$ cat src/rtl/seg_capture.sv
// Decodes a multiplexed active-low 7-seg/anode bus back into a 16-bit value with presence/invalid masks; capture 1+STABLE_CYCLES after pin change, frame_valid 1 cycle after close.
// No backpressure: results are published as pulses. Define SEG_CAPTURE_SYNC_EN to add a two-flop synchronizer ahead of the sample register.
module seg_capture #(
  parameter int unsigned STABLE_CYCLES  = 1,
  parameter int unsigned TIMEOUT_CYCLES = 64
) (
  input  logic        clk,
  input  logic        rst,
  input  logic [6:0]  seg,
  input  logic        dp,
  input  logic [3:0]  an,
  output logic [15:0] num,
  output logic [3:0]  present,
  output logic [3:0]  invalid,
  output logic        frame_valid,
  output logic        collision
);

  localparam logic [7:0]  STABLE_C  = 8'(STABLE_CYCLES);
  localparam logic [15:0] TIMEOUT_C = 16'(TIMEOUT_CYCLES);
  localparam logic [11:0] IDLE_PINS = 12'hFFF;

  logic [11:0] pin_w;

`ifdef SEG_CAPTURE_SYNC_EN
  logic [11:0] sync1_q, sync2_q;

  always_ff @(posedge clk or posedge rst) begin
    if (rst) begin
      sync1_q <= IDLE_PINS;
      sync2_q <= IDLE_PINS;
    end else begin
      sync1_q <= {an, dp, seg};
      sync2_q <= sync1_q;
    end
  end

  assign pin_w = sync2_q;
`else
  assign pin_w = {an, dp, seg};
`endif

  // Sample register: {an[3:0], dp, seg[6:0]}, idles as a blank slot.
  logic [11:0] samp_q, prev_q;
  logic        prev_act_q;
  logic [7:0]  stab_cnt_q, stab_cnt_d;
  logic        done_q, done_d;
  logic [15:0] to_cnt_q, to_cnt_d;
  logic [15:0] acc_num_q, acc_num_d;
  logic [3:0]  acc_pres_q, acc_pres_d;
  logic [3:0]  acc_inv_q, acc_inv_d;
  logic [15:0] num_q, num_d;
  logic [3:0]  present_q, present_d;
  logic [3:0]  invalid_q, invalid_d;
  logic        fv_q, fv_d;
  logic        coll_q;

  logic [3:0]  an_s;
  logic [6:0]  seg_s;
  logic        dp_s;
  logic        act_w, blank_w, coll_w;
  logic [1:0]  idx_w;
  logic        same_w, done_prev_w, capture_w;
  logic [7:0]  cnt_inc_w;
  logic [4:0]  dec_w;
  logic        inv_w;
  logic [3:0]  nib_w;
  logic [3:0]  lane_w;

  assign an_s  = samp_q[11:8];
  assign dp_s  = samp_q[7];
  assign seg_s = samp_q[6:0];

  function automatic logic [4:0] decode(input logic [6:0] s);
    logic [4:0] r;
    r = 5'h10;
    case (s)
      7'h40: r = 5'h00;
      7'h79: r = 5'h01;
      7'h24: r = 5'h02;
      7'h30: r = 5'h03;
      7'h19: r = 5'h04;
      7'h12: r = 5'h05;
      7'h02: r = 5'h06;
      7'h78: r = 5'h07;
      7'h00: r = 5'h08;
      7'h10: r = 5'h09;
      7'h08: r = 5'h0A;
      7'h03: r = 5'h0B;
      7'h46: r = 5'h0C;
      7'h21: r = 5'h0D;
      7'h06: r = 5'h0E;
      7'h0E: r = 5'h0F;
      default: r = 5'h10;
    endcase
    return r;
  endfunction

  always_comb begin
    act_w = 1'b0;
    idx_w = 2'd0;
    case (an_s)
      4'b1110: begin act_w = 1'b1; idx_w = 2'd0; end
      4'b1101: begin act_w = 1'b1; idx_w = 2'd1; end
      4'b1011: begin act_w = 1'b1; idx_w = 2'd2; end
      4'b0111: begin act_w = 1'b1; idx_w = 2'd3; end
      default: begin act_w = 1'b0; idx_w = 2'd0; end
    endcase
  end

  assign blank_w = (an_s == 4'hF);
  assign coll_w  = !act_w && !blank_w;

  // One capture per contiguous activation: done_q latches until the sample changes.
  assign same_w      = act_w && prev_act_q && (samp_q == prev_q);
  assign cnt_inc_w   = (stab_cnt_q >= STABLE_C) ? STABLE_C : stab_cnt_q + 8'd1;
  assign stab_cnt_d  = !act_w ? 8'd0 : (same_w ? cnt_inc_w : 8'd1);
  assign done_prev_w = same_w && done_q;
  assign capture_w   = act_w && (stab_cnt_d == STABLE_C) && !done_prev_w;
  assign done_d      = act_w && (done_prev_w || capture_w);

  assign dec_w  = decode(seg_s);
  assign inv_w  = dec_w[4] || !dp_s;
  assign nib_w  = inv_w ? 4'h0 : dec_w[3:0];
  assign lane_w = 4'b0001 << idx_w;

  always_comb begin
    acc_num_d  = acc_num_q;
    acc_pres_d = acc_pres_q;
    acc_inv_d  = acc_inv_q;
    num_d      = num_q;
    present_d  = present_q;
    invalid_d  = invalid_q;
    fv_d       = 1'b0;
    to_cnt_d   = to_cnt_q;
    if (capture_w) begin
      to_cnt_d = 16'd1;
      if ((acc_pres_q & lane_w) != 4'h0) begin
        num_d      = acc_num_q;
        present_d  = acc_pres_q;
        invalid_d  = acc_inv_q;
        fv_d       = 1'b1;
        acc_num_d  = 16'h0000;
        acc_pres_d = 4'h0;
        acc_inv_d  = 4'h0;
      end
      acc_num_d[{idx_w, 2'b00} +: 4] = nib_w;
      acc_pres_d = acc_pres_d | lane_w;
      acc_inv_d  = inv_w ? (acc_inv_d | lane_w) : (acc_inv_d & ~lane_w);
    end else begin
      if (to_cnt_q != TIMEOUT_C) begin
        to_cnt_d = to_cnt_q + 16'd1;
      end
      // to_cnt_q holds cycles elapsed since the capture, so T-1 here puts frame_valid T cycles after it.
      if ((to_cnt_q == TIMEOUT_C - 16'd1) && (acc_pres_q != 4'h0)) begin
        num_d      = acc_num_q;
        present_d  = acc_pres_q;
        invalid_d  = acc_inv_q;
        fv_d       = 1'b1;
        acc_num_d  = 16'h0000;
        acc_pres_d = 4'h0;
        acc_inv_d  = 4'h0;
      end
    end
  end

  always_ff @(posedge clk or posedge rst) begin
    if (rst) begin
      samp_q     <= IDLE_PINS;
      prev_q     <= IDLE_PINS;
      prev_act_q <= 1'b0;
      stab_cnt_q <= 8'd0;
      done_q     <= 1'b0;
      to_cnt_q   <= 16'd0;
      acc_num_q  <= 16'h0000;
      acc_pres_q <= 4'h0;
      acc_inv_q  <= 4'h0;
      num_q      <= 16'h0000;
      present_q  <= 4'h0;
      invalid_q  <= 4'h0;
      fv_q       <= 1'b0;
      coll_q     <= 1'b0;
    end else begin
      samp_q     <= pin_w;
      prev_q     <= samp_q;
      prev_act_q <= act_w;
      stab_cnt_q <= stab_cnt_d;
      done_q     <= done_d;
      to_cnt_q   <= to_cnt_d;
      acc_num_q  <= acc_num_d;
      acc_pres_q <= acc_pres_d;
      acc_inv_q  <= acc_inv_d;
      num_q      <= num_d;
      present_q  <= present_d;
      invalid_q  <= invalid_d;
      fv_q       <= fv_d;
      coll_q     <= coll_w;
    end
  end

  assign num         = num_q;
  assign present     = present_q;
  assign invalid     = invalid_q;
  assign frame_valid = fv_q;
  assign collision   = coll_q;

endmodule
$ cat config.mk
export PLATFORM = ihp-sg13g2
export DESIGN_NAME = seg_capture
export DESIGN_NICKNAME = d
export VERILOG_FILES = /design/src/rtl/seg_capture.sv
export SDC_FILE = /design/constraint.sdc
export NUM_CORES = 1
export LEC_CHECK = 0
export BUFFER_PORTS_ARGS = -buffer_cell sg13g2_buf_2
export CELL_PAD_IN_SITES_DETAIL_PLACEMENT = 0
export CELL_PAD_IN_SITES_GLOBAL_PLACEMENT = 1
export CORE_ASPECT_RATIO = 1.1
export CORE_MARGIN = 18
export CORE_UTILIZATION = 40
export DETAILED_ROUTE_END_ITERATION = 8
export PLACE_DENSITY_LB_ADDON = 0.2
export SLEW_MARGIN = 20
export SYNTH_ARGS = -nofsm -noshare
export SYNTH_HDL_FRONTEND = slang
export SYNTH_SLANG_ARGS = --single-unit
$ cat constraint.sdc
create_clock -name clk -period 2.4 [get_ports clk]
set_clock_uncertainty 0.2 [all_clocks]
set_input_delay 0.24 -clock clk [delete_from_list [all_inputs] [get_ports clk]]
set_output_delay 0.24 -clock clk [all_outputs]
set_load 0.005 [all_outputs]
# --- Yosys cells after proc, flatten, opt, wreduce, memory -nomap -nowiden ---
# Index checks and enable logic that the tools add are counted.
word_totals:
  regBits: 100
  latchBits: 0
  mem_bits_rw: 0
  mem_bits_ro: 0
  out_inout_bits: 26
  wordCells: 106
  memories: 0
classes:
  add_sub_neg: 3
  n_mul: 0
  div: 0
  order_cmp: 1
  eq_ne: 25
  shifts: 3
  muxes: 34
  bitwise: 5
  reduce_logical: 21
ops:
  columns: ["op", "count"]
  rows:
  - ["16-bit two-way mux", 9]
  - ["5-bit case mux with 16 select lines", 1]
  - ["4-bit two-way mux", 15]
  - ["7-bit equality test (second input constant)", 4]
  - ["8-bit two-way mux", 3]
  - ["7-bit by 5-bit equality test with 1-bit output (second input constant)", 3]
  - ["7-bit by 6-bit equality test with 1-bit output (second input constant)", 3]
  - ["16-bit by 1-bit adder with 16-bit output (second input constant)", 1]
  - ["16-bit bitwise mux", 1]
  - ["16-bit by 6-bit equality test with 1-bit output (second input constant)", 1]
  - ["4-bit equality test (second input constant)", 4]
  - ["16-bit by 7-bit inequality test with 1-bit output (second input constant)", 1]
  - ["4-bit by 6-bit variable shift with 16-bit output (first input constant)", 1]
  - ["4-bit by 6-bit variable part select with 16-bit output", 1]
  - ["7-bit by 2-bit equality test with 1-bit output (second input constant)", 2]
  - ["7-bit by 4-bit equality test with 1-bit output (second input constant)", 2]
  - ["12-bit equality test", 1]
  - ["8-bit by 1-bit adder with 8-bit output (second input constant)", 1]
  - ["4-bit bitwise AND", 2]
  - ["8-bit by 1-bit equality test with 1-bit output (second input constant)", 1]
  - ["8-bit by 1-bit greater-or-equal comparator with 1-bit output (second input constant)", 1]
  - ["1-bit logical AND", 8]
  - ["4-bit OR", 2]
  - ["4-bit nonzero test", 2]
  - ["14 further kinds", 22]

# --- Longest topological paths before layout ---
# Gate-level depths: netlist of run 1.
depth:
  ltp_word: 14
  ltp_mapped: 11

# --- Worst setup path after synthesis of run 1 ---
# Ideal clock, no wire load.
synth_timing:
  kind: "reg2reg"
  from: "register samp_q[10]"
  to: "register num_q[0], in the netlist num[0]"
  setup_ns: 0.122
  t_arrival_ns: 1.362
  t_required_ns: 2.078
  slack_ns: 0.716
  path_stages_with_launch: 10
  n_path_buf: 3
  period_less_slack_ns: 1.684
  path_cell_list: "dfrbpq_1 > xor2_1 > nand2b_1 > a21o_1 > buf_4 > nor4_2 > or2_1 > buf_8 > buf_8 > mux2_1"
synth_between:
  elab_chain_cells: 12
  elab_cells_between_ends: 24
  classes_between: "eq/ne: 7; shift: 1; mux: 5; bitwise: 1; reduce/logical: 10"
synth_rtl:
  columns: ["item", "line_no", "rtl"]
  rows:
  - ["start: declaration", "44", "logic [11:0] samp_q, prev_q;"]
  - ["start signal: assignment", "184", "samp_q <= pin_w;"]
  - ["4-bit by 3-bit equality test with 1-bit output / 4-bit equality test (equally long branches)", "102", "case (an_s)"]
  - ["4-bit OR reduction (no source line)", null, null]
  - ["1-bit two-way mux", "102", null]
  - ["1-bit logical AND (2 in series)", "115", "assign same_w = act_w && prev_act_q && (samp_q == prev_q);"]
  - ["8-bit two-way mux (2 in series)", "117", "assign stab_cnt_d = !act_w ? 8'd0 : (same_w ? cnt_inc_w : 8'd1);"]
  - ["8-bit by 1-bit equality test with 1-bit output", "119", "assign capture_w = act_w && (stab_cnt_d == STABLE_C) && !done_prev_w;"]
  - ["1-bit logical AND (2 in series)", "119", null]
  - ["2-bit by 1-bit inequality test with 1-bit output (no source line) / 2-bit nonzero test (equally long branches)", null, null]
  - ["2-bit AND reduction (no source line)", null, null]
  - ["end signal: assignment", "193", "num_q <= num_d;"]
  - ["end: declaration", "52", "logic [15:0] num_q, num_d;"]
# Parallel ways exist; a longest one is shown, timed or not.
# A chain may end at the register's enable or synchronous reset.

# --- Worst setup path in the final report of run 1 ---
layout_timing:
  from: "register samp_q[9]"
  to: "register acc_inv_q[1]"
layout_between:
  elab_chain_cells: 11
  elab_cells_between_ends: 28
  classes_between: "eq/ne: 6; shift: 1; mux: 8; bitwise: 4; reduce/logical: 9"
layout_rtl:
  columns: ["item", "line_no", "rtl"]
  rows:
  - ["4-bit by 3-bit equality test with 1-bit output / 4-bit equality test (equally long branches)", "102", null]
  - ["4-bit OR reduction (no source line) *", null, null]
  - ["1-bit two-way mux *", "102", null]
  - ["named net act_w", "61", "logic act_w, blank_w, coll_w;"]
  - ["1-bit logical AND (2 in series)", "115", null]
  - ["8-bit two-way mux (2 in series)", "117", null]
  - ["8-bit by 1-bit equality test with 1-bit output", "119", null]
  - ["1-bit logical AND", "119", null]
  - ["1-bit logical AND *", "119", null]
  - ["4-bit two-way mux / 2-bit nonzero test (equally long branches)", null, null]
  - ["end signal: assignment", "192", "acc_inv_q <= acc_inv_d;"]
  - ["end: declaration", "51", "logic [3:0] acc_inv_q, acc_inv_d;"]
# Mark *: on every way through the listed nets, which the timed path passes. The rest lies on a longest branch. The select of a mux whose other input is x is not followed.

==> results of run 1 <==
## per-stage QoR
stage / hold slack [ns] / std cells / worst slack (ns) / total power (uW) / util
after detailed placement: 0.0688 / 443 / 0.426 / 2510 / 0.425
after global placement: 0.0648 / 443 / 0.443 / 2510 / 0.425
after CTS: 0.0560 / 477 / 0.415 / 3980 / 0.476
after floorplan: -0.00779 / 388 / 0.181 / 2430 / -
final: 0.0508 / 477 / 0.420 / 3950 / 0.476
after global routing: 0.0653 / 477 / 0.263 / 4080 / 0.476
## per-layer routing
layer	share of wire	wire length, um	GRT usage
Metal5	0	0	0
Metal4	0.013	162	0.000600
Metal3	0.44	5330	0.0876
Metal2	0.55	6650	0.150
## kinds of logic (layout without fill, tap and decap cells)
group,Yosys count,in the layout,share of synthesized area
AO/OA/AOI/OAI,65,65,0.0860
flip-flops,91,91,0.586
AND/OR/NAND/NOR,133,133,0.164
buffers and inverters,45,134,0.0489
XOR/XNOR,29,29,0.0553
multiplexers,25,25,0.0596
## cells in the final DEF, fill, tap and decap left out, drive strengths merged
cell type	Yosys	layout
dfrbpq	91	91
buf	18	90
o21ai	40	40
inv	27	32
nor2	26	26
mux2	25	25
xor2	20	20
nand2	19	19
nor4	16	16
nor3	15	15
or2	12	12
nand3	12	12
dlygate4sd3	0	12
a21o	11	11
nand2b	9	9
xnor2	9	9
a21oi	7	7
nor2b	5	5
a22oi	5	5
and2	4	4
nand3b	4	4
nand4	3	3
or4	3	3
and3	3	3
and4	2	2
a221oi	2	2
## how the worst max path moves through the flow
stage	end
detailed placement	num[10]
global route	acc_inv_q[1]
finish	acc_inv_q[1]
global placement	invalid[2]
floorplan	acc_inv_q[0]
CTS	num[10]
## synth_stat cells
cell,number,area share
buf_8,4,0.012
and2_1,4,0.0048
a21oi_2,1,0.0019
a22oi_1,5,0.0071
and4_1,2,0.0038
buf_4,3,0.0057
nor2_1,26,0.025
nor3_2,1,0.0021
nand4_1,3,0.0043
buf_2,4,0.0048
dfrbpq_1,91,0.59
nor2b_1,5,0.0060
nor3_1,14,0.017
nand3b_1,4,0.0067
inv_1,27,0.019
nor4_2,3,0.0086
a21oi_1,6,0.0072
buf_1,7,0.0067
xor2_1,20,0.038
nand2_1,19,0.018
or4_1,3,0.0057
nor4_1,13,0.019
a221oi_1,2,0.0038
o21ai_1,40,0.048
nand2b_1,9,0.011
or2_1,12,0.014
a21o_1,11,0.018
mux2_1,25,0.060
xnor2_1,9,0.017
nand3_1,12,0.014
and3_1,3,0.0050
## repair_timing
item / in CTS / in global routing
hold buffers: 12 / 0
hold endpoints to repair: 12 / 0
setup buffers: 0 / 0
## cell type report
cell class | count | share of cell area
clock inverters | 5 | 0.00304
clock buffers | 17 | 0.0836
multi-input cells | 252 | 0.310
inverters | 27 | 0.0164
flip-flops and latches | 91 | 0.497
repair buffers | 85 | 0.0895
## registers in the layout, summed over array words and instances (netlist names)
register     cells
acc_inv_q        4
acc_num_q       16
acc_pres_q       4
collision        1
frame_valid      1
invalid          4
num             16
present          4
prev_q          12
samp_q          12
stab_cnt_q       1
to_cnt_q        16
## power groups by stage
stage,logic [uW],registers (uW),clock network (uW)
after detailed placement,264,2250,0
after global routing,305,2240,1530
after CTS,277,2230,1480
after floorplan,199,2230,0
final,273,2230,1450
after global placement,265,2240,0
==> impl_summary.md, run 1 <==
Status
The flow ran to the end, but the final reports show violations. The checks that failed: fanout limit.

Detailed routing
Wires add up to 12100 um. The pre-antenna-repair detailed-routing pass consisted of 4 iterations. The average vias per placed instance is between 6 and 7. Dividing the detail-routed wire length by the instance count gives 25.4 um.

The number of vias in the routed layout is around 3000. For this run, design rule violations remaining after detail routing come to 0. The remaining number of nets flagged by the antenna check after routing is 0. In this run, the number of DRC markers left after iteration 0 of detailed routing was 169.

Pwr
Of the total power, the clock network draws 0.367. The switching part of the total is 0.161. The internal power is 3310 uW. The worst-case IR drop observed on VDD is 5.61 mV.

The combinational group share of total power is 0.069. In this run the power spent charging and discharging nets is roughly 640 uW. Of the total power, registers draw 0.564. Dividing total power by cell area gives a power density of 441 nW/um^2. The leakage power figure is 0.675 uW.

Yosys
The sequential element share of the synthesized area is 0.586. The number of nets handed over by synthesis was about 400. The cell area after synthesis is 7610 sq um.

For this run, the number of Yosys warnings is 1. After synthesis the netlist holds a flip-flop and latch count of 91. Counting every instance in the synthesized netlist gives 388. The number of different library cells in the post-synthesis netlist is 31. The average size of a mapped cell is 19.6 sq um.

Critical path
The delay of the slowest critical-path stage is between 0.2 and 0.25 ns. The worst register-to-register path begins at samp_q[9]. Data arrives at the worst endpoint at 1.93 ns.

The standard cell with the maximum stage delay on the critical path is dfrbpq_1. The largest fanout on the critical path is 8. The element type at the critical path end is a flop.

The slack of the worst reg-to-reg path is 0.42 ns. The endpoint identified for the worst register-to-register timing path is acc_inv_q[1]. The signal on the critical path passes through buf_1 > nor3_2 > nor2_1 > a21o_1 > inv_1 > a21oi_2 > buf_1 > buf_1 > nor3_1 > a22oi_1.

By instance count, the cell type seen most on the critical path is buf_1. The count of buffer and inverter cells on the critical path is 4. On the critical path the largest part of the delay comes from buffers and inverters.

Measured in cells, the most critical reg-to-reg path has a length of 10. STA classifies the critical path startpoint as a flop. The worst setup path startpoint is samp_q[9]. For the worst setup path, the data required time is ~2.4 ns. The path length in cells of the critical path is 10.

The classification of the worst setup path is reg -> reg.

Global route
After global routing the overflow that remains totals 0. The number of antenna violations at the first check in global routing is 0. The number of global-route vias before repair is 3035. The first global-routing pass estimated 19700 um of wire. The combined global-route utilization of all metal layers is 0.0576. Entering global routing, the biggest net connects 17 pins.

Placement
The quantity of I/O buffers inserted on ports is 39. The placed instance area is 7990 sq um. The final weighted congestion in routability-driven placement is around 0.48. The detailed placer's ending HPWL is 9290 um.

STA
The final critical delay including setup and external delays is about 2.0 ns. The final number of hold-violating endpoints is 0. Of the available clock period, the critical path in the final layout requires 0.825. Setup repair after global routing left no endpoint under its margin. The achievable clock frequency is 0.505 GHz.

The count of final setup violators is 0. The worst slew margin relative to its limit is 0.796. The actual transition at the worst max-transition pin is 0.513 ns.

The max-fanout violation count is 1. The summed negative setup slack over all endpoints is 0 ns. The count of pins over their slew limit is 0.

Floorplan
The core region is 18800 sq um. The starting density of the core is 0.404. The count of pins on the block boundary is 40. The area of the die is 30300 sq um. The number of placement rows is 38. The flow inserted 0 tap cells. The floorplan step set the die height to 181 um. The width of the chip is 168 um.

Cells and area
The register area is ~4500 sq um. Summing all multi-input logic gate instances after layout gives ~2800 sq um. Fill cells in the final layout number 1064. The fraction of final layout cells with drive strength greater than 1 is 0.134. The final-stage net count is 488. The area of all placed cells without fillers is 8960 sq um. From synthesis to final layout, the design area changed by 17.8%. The repair_antennas step left the layout with diodes totalling 0.

Clocking
Gates resized during post-CTS repair numbered 0. TritonCTS created 17 clock buffers. TritonCTS built the clock tree. The cell sitting at the root of the clock tree is a buf_8.

The clock transition time at the flip-flop clock pins of the worst setup and hold paths is approximately 0.030 ns. For this design, the sink count on the clock tree is 91. At the later pin of the worst-skew pair, clock insertion delay measures about 0.30 ns. The clock passes through at most 2 buffers.

The number of H-tree branching levels is 4.

Worst hold path
The path class of the lowest-slack min-delay path is in -> async.

Flow run
The tool flagged a number of max-cap violations equal to 0.
Note: power is estimated with default switching activity, not from simulation.
==> run 2: changes to the inputs <==
==> constraint.sdc (replaced) <==
create_clock -name clk -period 1.75 [get_ports clk]
set_clock_uncertainty 0.2 [all_clocks]
set_input_delay 0.175 -clock clk [delete_from_list [all_inputs] [get_ports clk]]
set_output_delay 0.175 -clock clk [all_outputs]
set_load 0.005 [all_outputs]
==> run 2 against run 1 <==
Net effect: the flow still finishes with violations (fanout limit); final cell count up 8.8%; largest cell class unchanged; hold slack worse by 0.016 ns; sequential share of layout area down 2.3 points; non-clock buffer count up 42; maximum frequency up 21%; combinational power up 55%; final area up 5.0%; die area unchanged; critical endpoint is now num[11]; global-route usage up 0.22 points; highest routed layer unchanged; routed wire length up 5.1%.
==> impl_summary.md, run 2 (synthesis gave the netlist of run 1 again) <==
Cells and area
The final standard cell count with taps included and fillers excluded is 519 (+8.8%). The final-stage net count was 530 (+8.6%). The top cell types in the final layout, fill and taps aside, are dfrbpq_1 (89), buf_1 (56), buf_2 (51). Leaving out fill and tap cells, the most frequent cell in the layout is dfrbpq_1. The number of fillers in the final layout came to 1047 (-1.6%). The final antenna diode count is 0 (unchanged).

Relative to the synthesized area, the layout overhead comes to 23.6%. The fraction of final layout cells with drive strength greater than 1 is 0.175 (+0.0412).

Detailed routing
The Metal2 wire length was 6830 um (+2.6%). The total wire length after detailed routing is 12800 um (+5.1%). The number of vias in the routed layout was 3056 (+4.4%). The number of search-and-repair iterations in the first detailed-routing pass is 4 (unchanged).

The average vias per placed instance is 5.89 (-4.0%). The routed length on Metal3 is 5480 um (+2.9%). The wire length per cell is 24.6 um (-3.4%). The initial detailed-routing violation count was 140 (-17%). The remaining number of nets flagged by the antenna check after routing is 0 (unchanged). The number of DRC violations after detailed routing is 0 (unchanged). The wire length on Metal4 is 451 um (+180%).

Global route
The final global-route overflow total is 0 (unchanged). The pin count of the biggest net entering global routing came to 17 (unchanged). The number of antenna violations at the first check in global routing is 0 (unchanged). The number of global-route vias before repair is 3325 (+9.6%).

The first-pass GRT wire length is 20900 um (+6.2%). The combined global-route utilization of all metal layers is 0.0598 (+0.00222).

Critical path
The delay of the slowest critical-path stage is 0.22 ns (about the same). STA classifies the critical path endpoint as a flop. The critical path goes through xor2_1 > nor4_2 > nand4_1 > a21oi_2 > or2_2 > buf_4 > mux2_1. The data required time at the worst endpoint came to 1.72 ns (-0.63 ns).

In this run the critical register-to-register path is launched from samp_q[10]. The worst setup path is launched from a flop. The slack of the worst reg-to-reg path is 0.12 ns (-0.30 ns). The data arrival time of the critical path was 1.60 ns (-0.33 ns). The largest fanout on the critical path is 8 (unchanged).

The cell count of the worst reg-to-reg path is 7 (-3). The standard cell with the maximum stage delay on the critical path is dfrbpq_2. The critical path is of the reg -> reg type. The endpoint identified for the worst register-to-register timing path is num[11].

STA
The summed negative setup slack over all endpoints is 0 ns (unchanged). The final critical delay including setup and external delays is 1.63 ns (-0.348 ns). The worst slew margin relative to its limit is 0.867 (+0.0712). The max-fanout violation count is 1 (unchanged). The count of final setup violators is 0 (unchanged).

The final worst-path cycle share came to 0.933 (+0.108). The worst hold slack came to 0.0347 ns (-0.0162 ns). The actual transition at the worst max-transition pin is 0.334 ns (-0.179 ns). The count of pins over their slew limit is 0 (unchanged). The achievable clock frequency is 0.613 GHz (+21%). The final number of hold-violating endpoints came to 0 (unchanged).

Floorplan
The starting density of the core was 0.404 (unchanged). The vertical die dimension came to 181 um (unchanged). The number of well taps is 0 (unchanged). The count of pins on the block boundary was 40 (unchanged). The number of placement rows is 38 (unchanged). The width of the chip is 168 um (unchanged). The area of the die came to 30300 sq um (unchanged).

The floorplan core area was 18800 sq um (unchanged).

Pwr
The combinational group share of total power is 0.077 (+0.008). The sequential cell fraction of total power is 0.557 (-0.007). The net switching power was 894 uW (+41%).

The maximum resistive drop on vdd came to 5.26 mV (-6.2%). The power density over the cells is 581 nW/um^2 (+32%). The switching part of the total is 0.164 (+0.00242). The internal power is 4570 uW (+38%).

The leakage power figure came to 0.652 uW (-3.3%). The fraction of power consumed by the clock network is 0.365 (-0.002).

Clocking
The maximum buffer depth of the clock tree is 2 (unchanged). The number of clock buffers inserted by TritonCTS is 17 (unchanged). TritonCTS built the clock tree.

The clock network latency to the later pin of the worst-skew pair was 0.29 ns (about the same). The clock transition time at the flip-flop clock pins of the worst setup and hold paths was 0.03 ns (about the same). The number of H-tree branching levels is 4 (unchanged). The buffer type at the clock tree root is buf_8. The number of sinks handled by clock tree synthesis is 91 (unchanged).

Placement
The detailed placer's ending HPWL was 9760 um (+5.1%). The cell count after placement was 477 (+7.7%). The final weighted congestion in routability-driven placement is 0.482 (about the same). The quantity of I/O buffers inserted on ports is 39 (unchanged).

Worst hold path
The worst hold path begins at samp_q[11]. The min-delay analysis places its worst path in the category reg -> reg. The cell count of the worst hold path is 0. The sink of the worst hold path is prev_q[11].

Status
The run finished, with violations left. The checks that failed: fanout limit.

Flow run
The count of max-cap constraint violations is 0 (unchanged).
## run 2: worst max-delay path by stage
stage                  from  slack (ns)  cells after the start       endpoint
2_1_floorplan    samp_q[10]        0.07                      9         num[0]
3_3_place_gp      samp_q[0]       -0.03                      8   acc_num_q[5]
3_5_place_dp      samp_q[0]       -0.03                      8  acc_num_q[12]
4_1_cts          samp_q[10]       0.004                      7  acc_num_q[10]
5_1_grt        to_cnt_q[11]      -0.003                      8        num[11]
6_report         samp_q[10]        0.12                      7        num[11]
## run 2: repair_timing
action                     4_1_cts  5_1_grt
hold buffers                    13        0
pin swaps                        1        4
gates resized for setup          1       16
hold endpoints to repair        16        0
setup endpoints to repair       22       53
setup buffers                    2        5
## run 2: worst max-delay path, delay by kind of cell, from the launching register on
kind | cells | cell delay, ns
and+or+nand+nor | 3 | 0.54
DFF | 1 | 0.22
muxes | 1 | 0.16
buffers and inverters | 1 | 0.14
xor gates and xnor gates | 1 | 0.12
AOI/OAI and AO/OA | 1 | 0.12
## run 2: layout make-up
type | instances | area [sq um] | share of cell area
Timing Repair Buffer | 127 | 1180 | 0.126
Multi-Input combinational cell | 252 | 2840 | 0.302
Inverter | 27 | 149 | 0.0158
Clock buffer | 17 | 749 | 0.0796
Clock inverter | 5 | 27.2 | 0.00289
Sequential cell | 91 | 4460 | 0.474
## run 2: metrics by stage
stage                      util  worst slack (ns)  area, sq um  power [uW]
after floorplan               -            0.0659         7610        3320
after global placement    0.440           -0.0307         8270        3460
after detailed placement  0.440           -0.0329         8270        3470
after CTS                 0.494           0.00369         9290        5520
after global routing      0.500          -0.00257         9410        5650
final                     0.500             0.118         9410        5470
## run 2: power groups by stage
| stage | registers (uW) | clock network [uW] | logic, uW |
|---|---|---|---|
| floorplan | 3050 | 0 | 272 |
| global placement | 3070 | 0 | 396 |
| detailed placement | 3070 | 0 | 396 |
| CTS | 3050 | 2050 | 419 |
| global route | 3060 | 2120 | 469 |
| finish | 3050 | 2000 | 422 |
## run 2: metal layers
layer / GRT usage / vias up / part of all wire
Metal5: 0 / - / 0
Metal4: 0 / 0 / 0.035
Metal2: 0.153 / 1338 / 0.53
Metal3: 0.0930 / 50 / 0.43
Metal1: - / 1668 / -
==> run 3: changes to the inputs <==
--- a/config.mk
+++ b/config.mk
@@ -5,6 +5,7 @@
 export SDC_FILE = /design/constraint.sdc
 export NUM_CORES = 1
 export LEC_CHECK = 0
+export ABC_AREA = 1
 export BUFFER_PORTS_ARGS = -buffer_cell sg13g2_buf_2
 export CELL_PAD_IN_SITES_DETAIL_PLACEMENT = 0
 export CELL_PAD_IN_SITES_GLOBAL_PLACEMENT = 1
@@ -13,6 +14,7 @@
 export CORE_UTILIZATION = 40
 export DETAILED_ROUTE_END_ITERATION = 8
 export PLACE_DENSITY_LB_ADDON = 0.2
+export RECOVER_POWER = 25
 export SLEW_MARGIN = 20
 export SYNTH_ARGS = -nofsm -noshare
 export SYNTH_HDL_FRONTEND = slang
==> run 3 against run 2 <==
Net effect: the flow still finishes with violations (fanout limit); combinational power fell by 8.8%; synthesized cell count rose by 30%; flip-flop and latch count did not move; die area rose by 1.1%; core utilization fell by 0.51 points; final cell count rose by 19%; worst setup slack improved by 0.045 ns; register-to-register slack improved by 0.04 ns; clock power barely moved; hold slack got worse by 0.0048 ns; via count rose by 9.5%; sequential share of layout area rose by 0.16 points; critical path type unchanged.
==> impl_summary.md, run 3 <==
Status
The run finished, with violations left. The checks that failed: fanout limit.

Global route
The first-pass GRT wire length is 21500 um (+2.7%). The number of antenna violations at the first check in global routing is 0 (unchanged). The final global-route overflow total came to 0 (unchanged).

The number of global-route vias before repair is 3589 (+7.9%). The combined global-route utilization of all metal layers was 0.0606 (+0.000737). The pin count of the biggest net entering global routing is 17 (unchanged).

Yosys
The average size of a mapped cell was 15.3 sq um (-22%). The portion of synthesized cell area occupied by the leading cell type is 0.578 (-0.00787). The cell area after synthesis is 7710 sq um (+1.4%).

Counting instances in the post-synthesis netlist gives the leading cell types as nand2_1 (171), dfrbpq_1 (91), nor2_1 (57). The count of mapped cells out of synthesis is 503 (+30%). By area the synthesized netlist is led by dfrbpq_1 (58%), nand2_1 (16%), nor2_1 (5.4%). The number of warnings reported in the yosys synthesis log is 1 (unchanged). The sequential element share of the synthesized area was 0.578 (-0.00787). The register bit total from synthesis is 91 (unchanged). Among all flip-flop cells after synthesis, the most frequent one is dfrbpq_1. The number of different library cells in the post-synthesis netlist was 23 (-26%). The total nets after synthesis is 517 (+29%). The largest area contributor in the synthesized netlist is dfrbpq_1. In the post-synthesis netlist, the cell with the most instances is nand2_1.

STA
The max-fanout violation count is 1 (unchanged). The final worst slack is 0.163 ns (+0.0448 ns). The worst slew margin relative to its limit is 0.906 (+0.0395). Setup repair after global routing could not meet its margin everywhere. The count of final setup violators is 0 (unchanged). The count of pins over their slew limit is 0 (unchanged). The final worst-path cycle share was 0.907 (-0.0256). The final critical delay including setup and external delays was 1.59 ns (-0.0448 ns). The actual transition at the worst max-transition pin is 0.235 ns (-0.0991 ns). The achievable clock frequency is 0.630 GHz (+2.8%). The final number of hold-violating endpoints was 0 (unchanged).

Detailed routing
The number of vias in the routed layout was 3346 (+9.5%). The remaining number of nets flagged by the antenna check after routing is 0 (unchanged). The number of DRC violations after detailed routing was 0 (unchanged). The wire length per cell was 20.7 um (-16%).

The total wire length after detailed routing was 12800 um (+0.34%). The number of search-and-repair iterations in the first detailed-routing pass was 4 (unchanged). The average vias per placed instance is 5.42 (-7.9%). The initial detailed-routing violation count is 170 (+21%).

Clocking
The clock network latency to the later pin of the worst-skew pair is 0.30 ns (about the same). The clock transition time at the flip-flop clock pins of the worst setup and hold paths is 0.03 ns (about the same). The number of H-tree branching levels came to 4 (unchanged). The number of clock buffers inserted by TritonCTS is 17 (unchanged). The root buffer cell chosen for the clock tree is buf_8. The TritonCTS clock tree is done. The maximum buffer depth of the clock tree is 2 (unchanged). The number of sinks handled by clock tree synthesis is 91 (unchanged).

Cells and area
The final antenna diode count is 0 (unchanged). The fraction of final layout cells with drive strength greater than 1 was 0.135 (-0.0408). The number of fillers in the final layout is 1126 (+7.5%). Compared with the post-synthesis result, the final layout area differs by 21.6%. Leaving out fill and tap cells, the most frequent cell in the layout is nand2_1. The final-stage net count came to 628 (+18%). In the layout the commonest cells are nand2_1 (166), dfrbpq_1 (88), nor2_1 (54), buf_1 (54), inv_1 (50). The final standard cell count with taps included and fillers excluded is 617 (+19%).

Placement
The detailed placer's ending HPWL is 9970 um (+2.2%). The final weighted congestion in routability-driven placement came to 0.474 (-1.5%). The cell count after placement is 578 (+21%).

The quantity of I/O buffers inserted on ports is 39 (unchanged). The pre-CTS worst setup slack is -0.00224 ns (+0.0306 ns).

Floorplan
The starting density of the core is 0.407 (+0.00251). The area of the die was 30600 sq um (+1.1%). The floorplan core area came to 19000 sq um (+0.73%). The number of placement rows is 38 (unchanged). The width of the chip was 168 um (+0.53%). The count of pins on the block boundary is 40 (unchanged).

The vertical die dimension is 182 um (+0.54%). The number of well taps is 0 (unchanged).

Worst hold path
The worst hold path belongs to the class reg -> reg.

Critical path
The classification of the worst setup path is reg -> reg. The data arrival time of the critical path is 1.57 ns (-0.03 ns). The data required time at the worst endpoint is 1.73 ns (about the same).

STA classifies the critical path endpoint as a flop. The worst setup path is launched from a flop. The largest fanout on the critical path came to 8 (unchanged).

Pwr
The power density over the cells is 581 nW/um^2 (about the same). The leakage power figure is 0.651 uW (-0.14%). The maximum resistive drop on vdd was 38.6 mV (+630%).

Flow run
The count of max-cap constraint violations came to 0 (unchanged).
[run 3: layout make-up]
type                    count  area [sq um]  share of cell area
multi-input cells         352          2900               0.309
clock buffers              17           749              0.0799
flip-flops and latches     91          4460               0.476
clock inverters             5          27.2             0.00290
repair buffers            102           962               0.102
inverters                  50           285              0.0304
[run 3: cell families after synthesis]
kind of cell,Yosys count,share of synthesized area
AO/OA/AOI/OAI,12,0.0141
buffers and inverters,60,0.0524
flip-flops,91,0.578
AND/OR/NAND/NOR,335,0.346
XOR/XNOR,5,0.00941
[run 3: through the flow]
step                       util  setup TNS, ns  area, sq um  total power [uW]  hold WS, ns
after floorplan               -              0         7720              3300       0.0122
after global placement    0.438              0         8310              3430       0.0267
after detailed placement  0.438       -0.00224         8310              3440       0.0293
after CTS                 0.491              0         9300              5480       0.0342
after global routing      0.495        -0.0191         9380              5640       0.0464
final                     0.495              0         9380              5450       0.0299
[run 3: timing repair]
| action | 4_1_cts | 5_1_grt |
|---|---|---|
| hold buffers | 13 | 0 |
| endpoints found under the setup margin | 9 | 54 |
| setup buffers | 0 | 4 |
| pin swaps | 0 | 1 |
| resized for setup | 2 | 24 |
| hold endpoints to repair | 15 | 0 |
[run 3: worst max-delay path: stages (launching register included)]
cell	delay [ns]
dfrbpq_1	0.21
inv_2	0.05
nand2_1	0.06
inv_1	0.04
nand2_1	0.08
nand2_2	0.05
nor2_2	0.04
nand2_2	0.04
nor2b_2	0.16
buf_1	0.11
nand2_2	0.08
nand2_2	0.11
buf_2	0.15
nand2_1	0.07
nand2_1	0.03
[run 3: final timing paths]
| check | startpoint | end | slack [ns] | cells past startpoint |
|---|---|---|---|---|
| max reg2reg | samp_q[10] | present[2] | 0.16 | 14 |
| max in group asynchronous | rst | acc_num_q[13] | 0.44 | 5 |
| max | samp_q[10] | present[2] | 0.16 | 14 |
| min reg2reg | samp_q[3] | prev_q[3] | 0.03 | 0 |
| min | samp_q[3] | prev_q[3] | 0.03 | 0 |
| min in group asynchronous | rst | prev_q[4] | 0.39 | 3 |
[run 3: per-layer routing]
| metal | vias to the layer above | GRT usage | wire, um |
|---|---|---|---|
| Metal2 | 1447 | 0.152 | 7080 |
| Metal3 | 22 | 0.0965 | 5640 |
| Metal1 | 1877 | - | - |
| Metal5 | - | 0 | 0 |
| Metal4 | 0 | 0.000148 | 81 |
[run 3: power by group]
part / internal [uW] / switching, uW
sequential: 3000 / 68.9
combinational: 167 / 217
clock: 1380 / 623
total: 4540 / 909
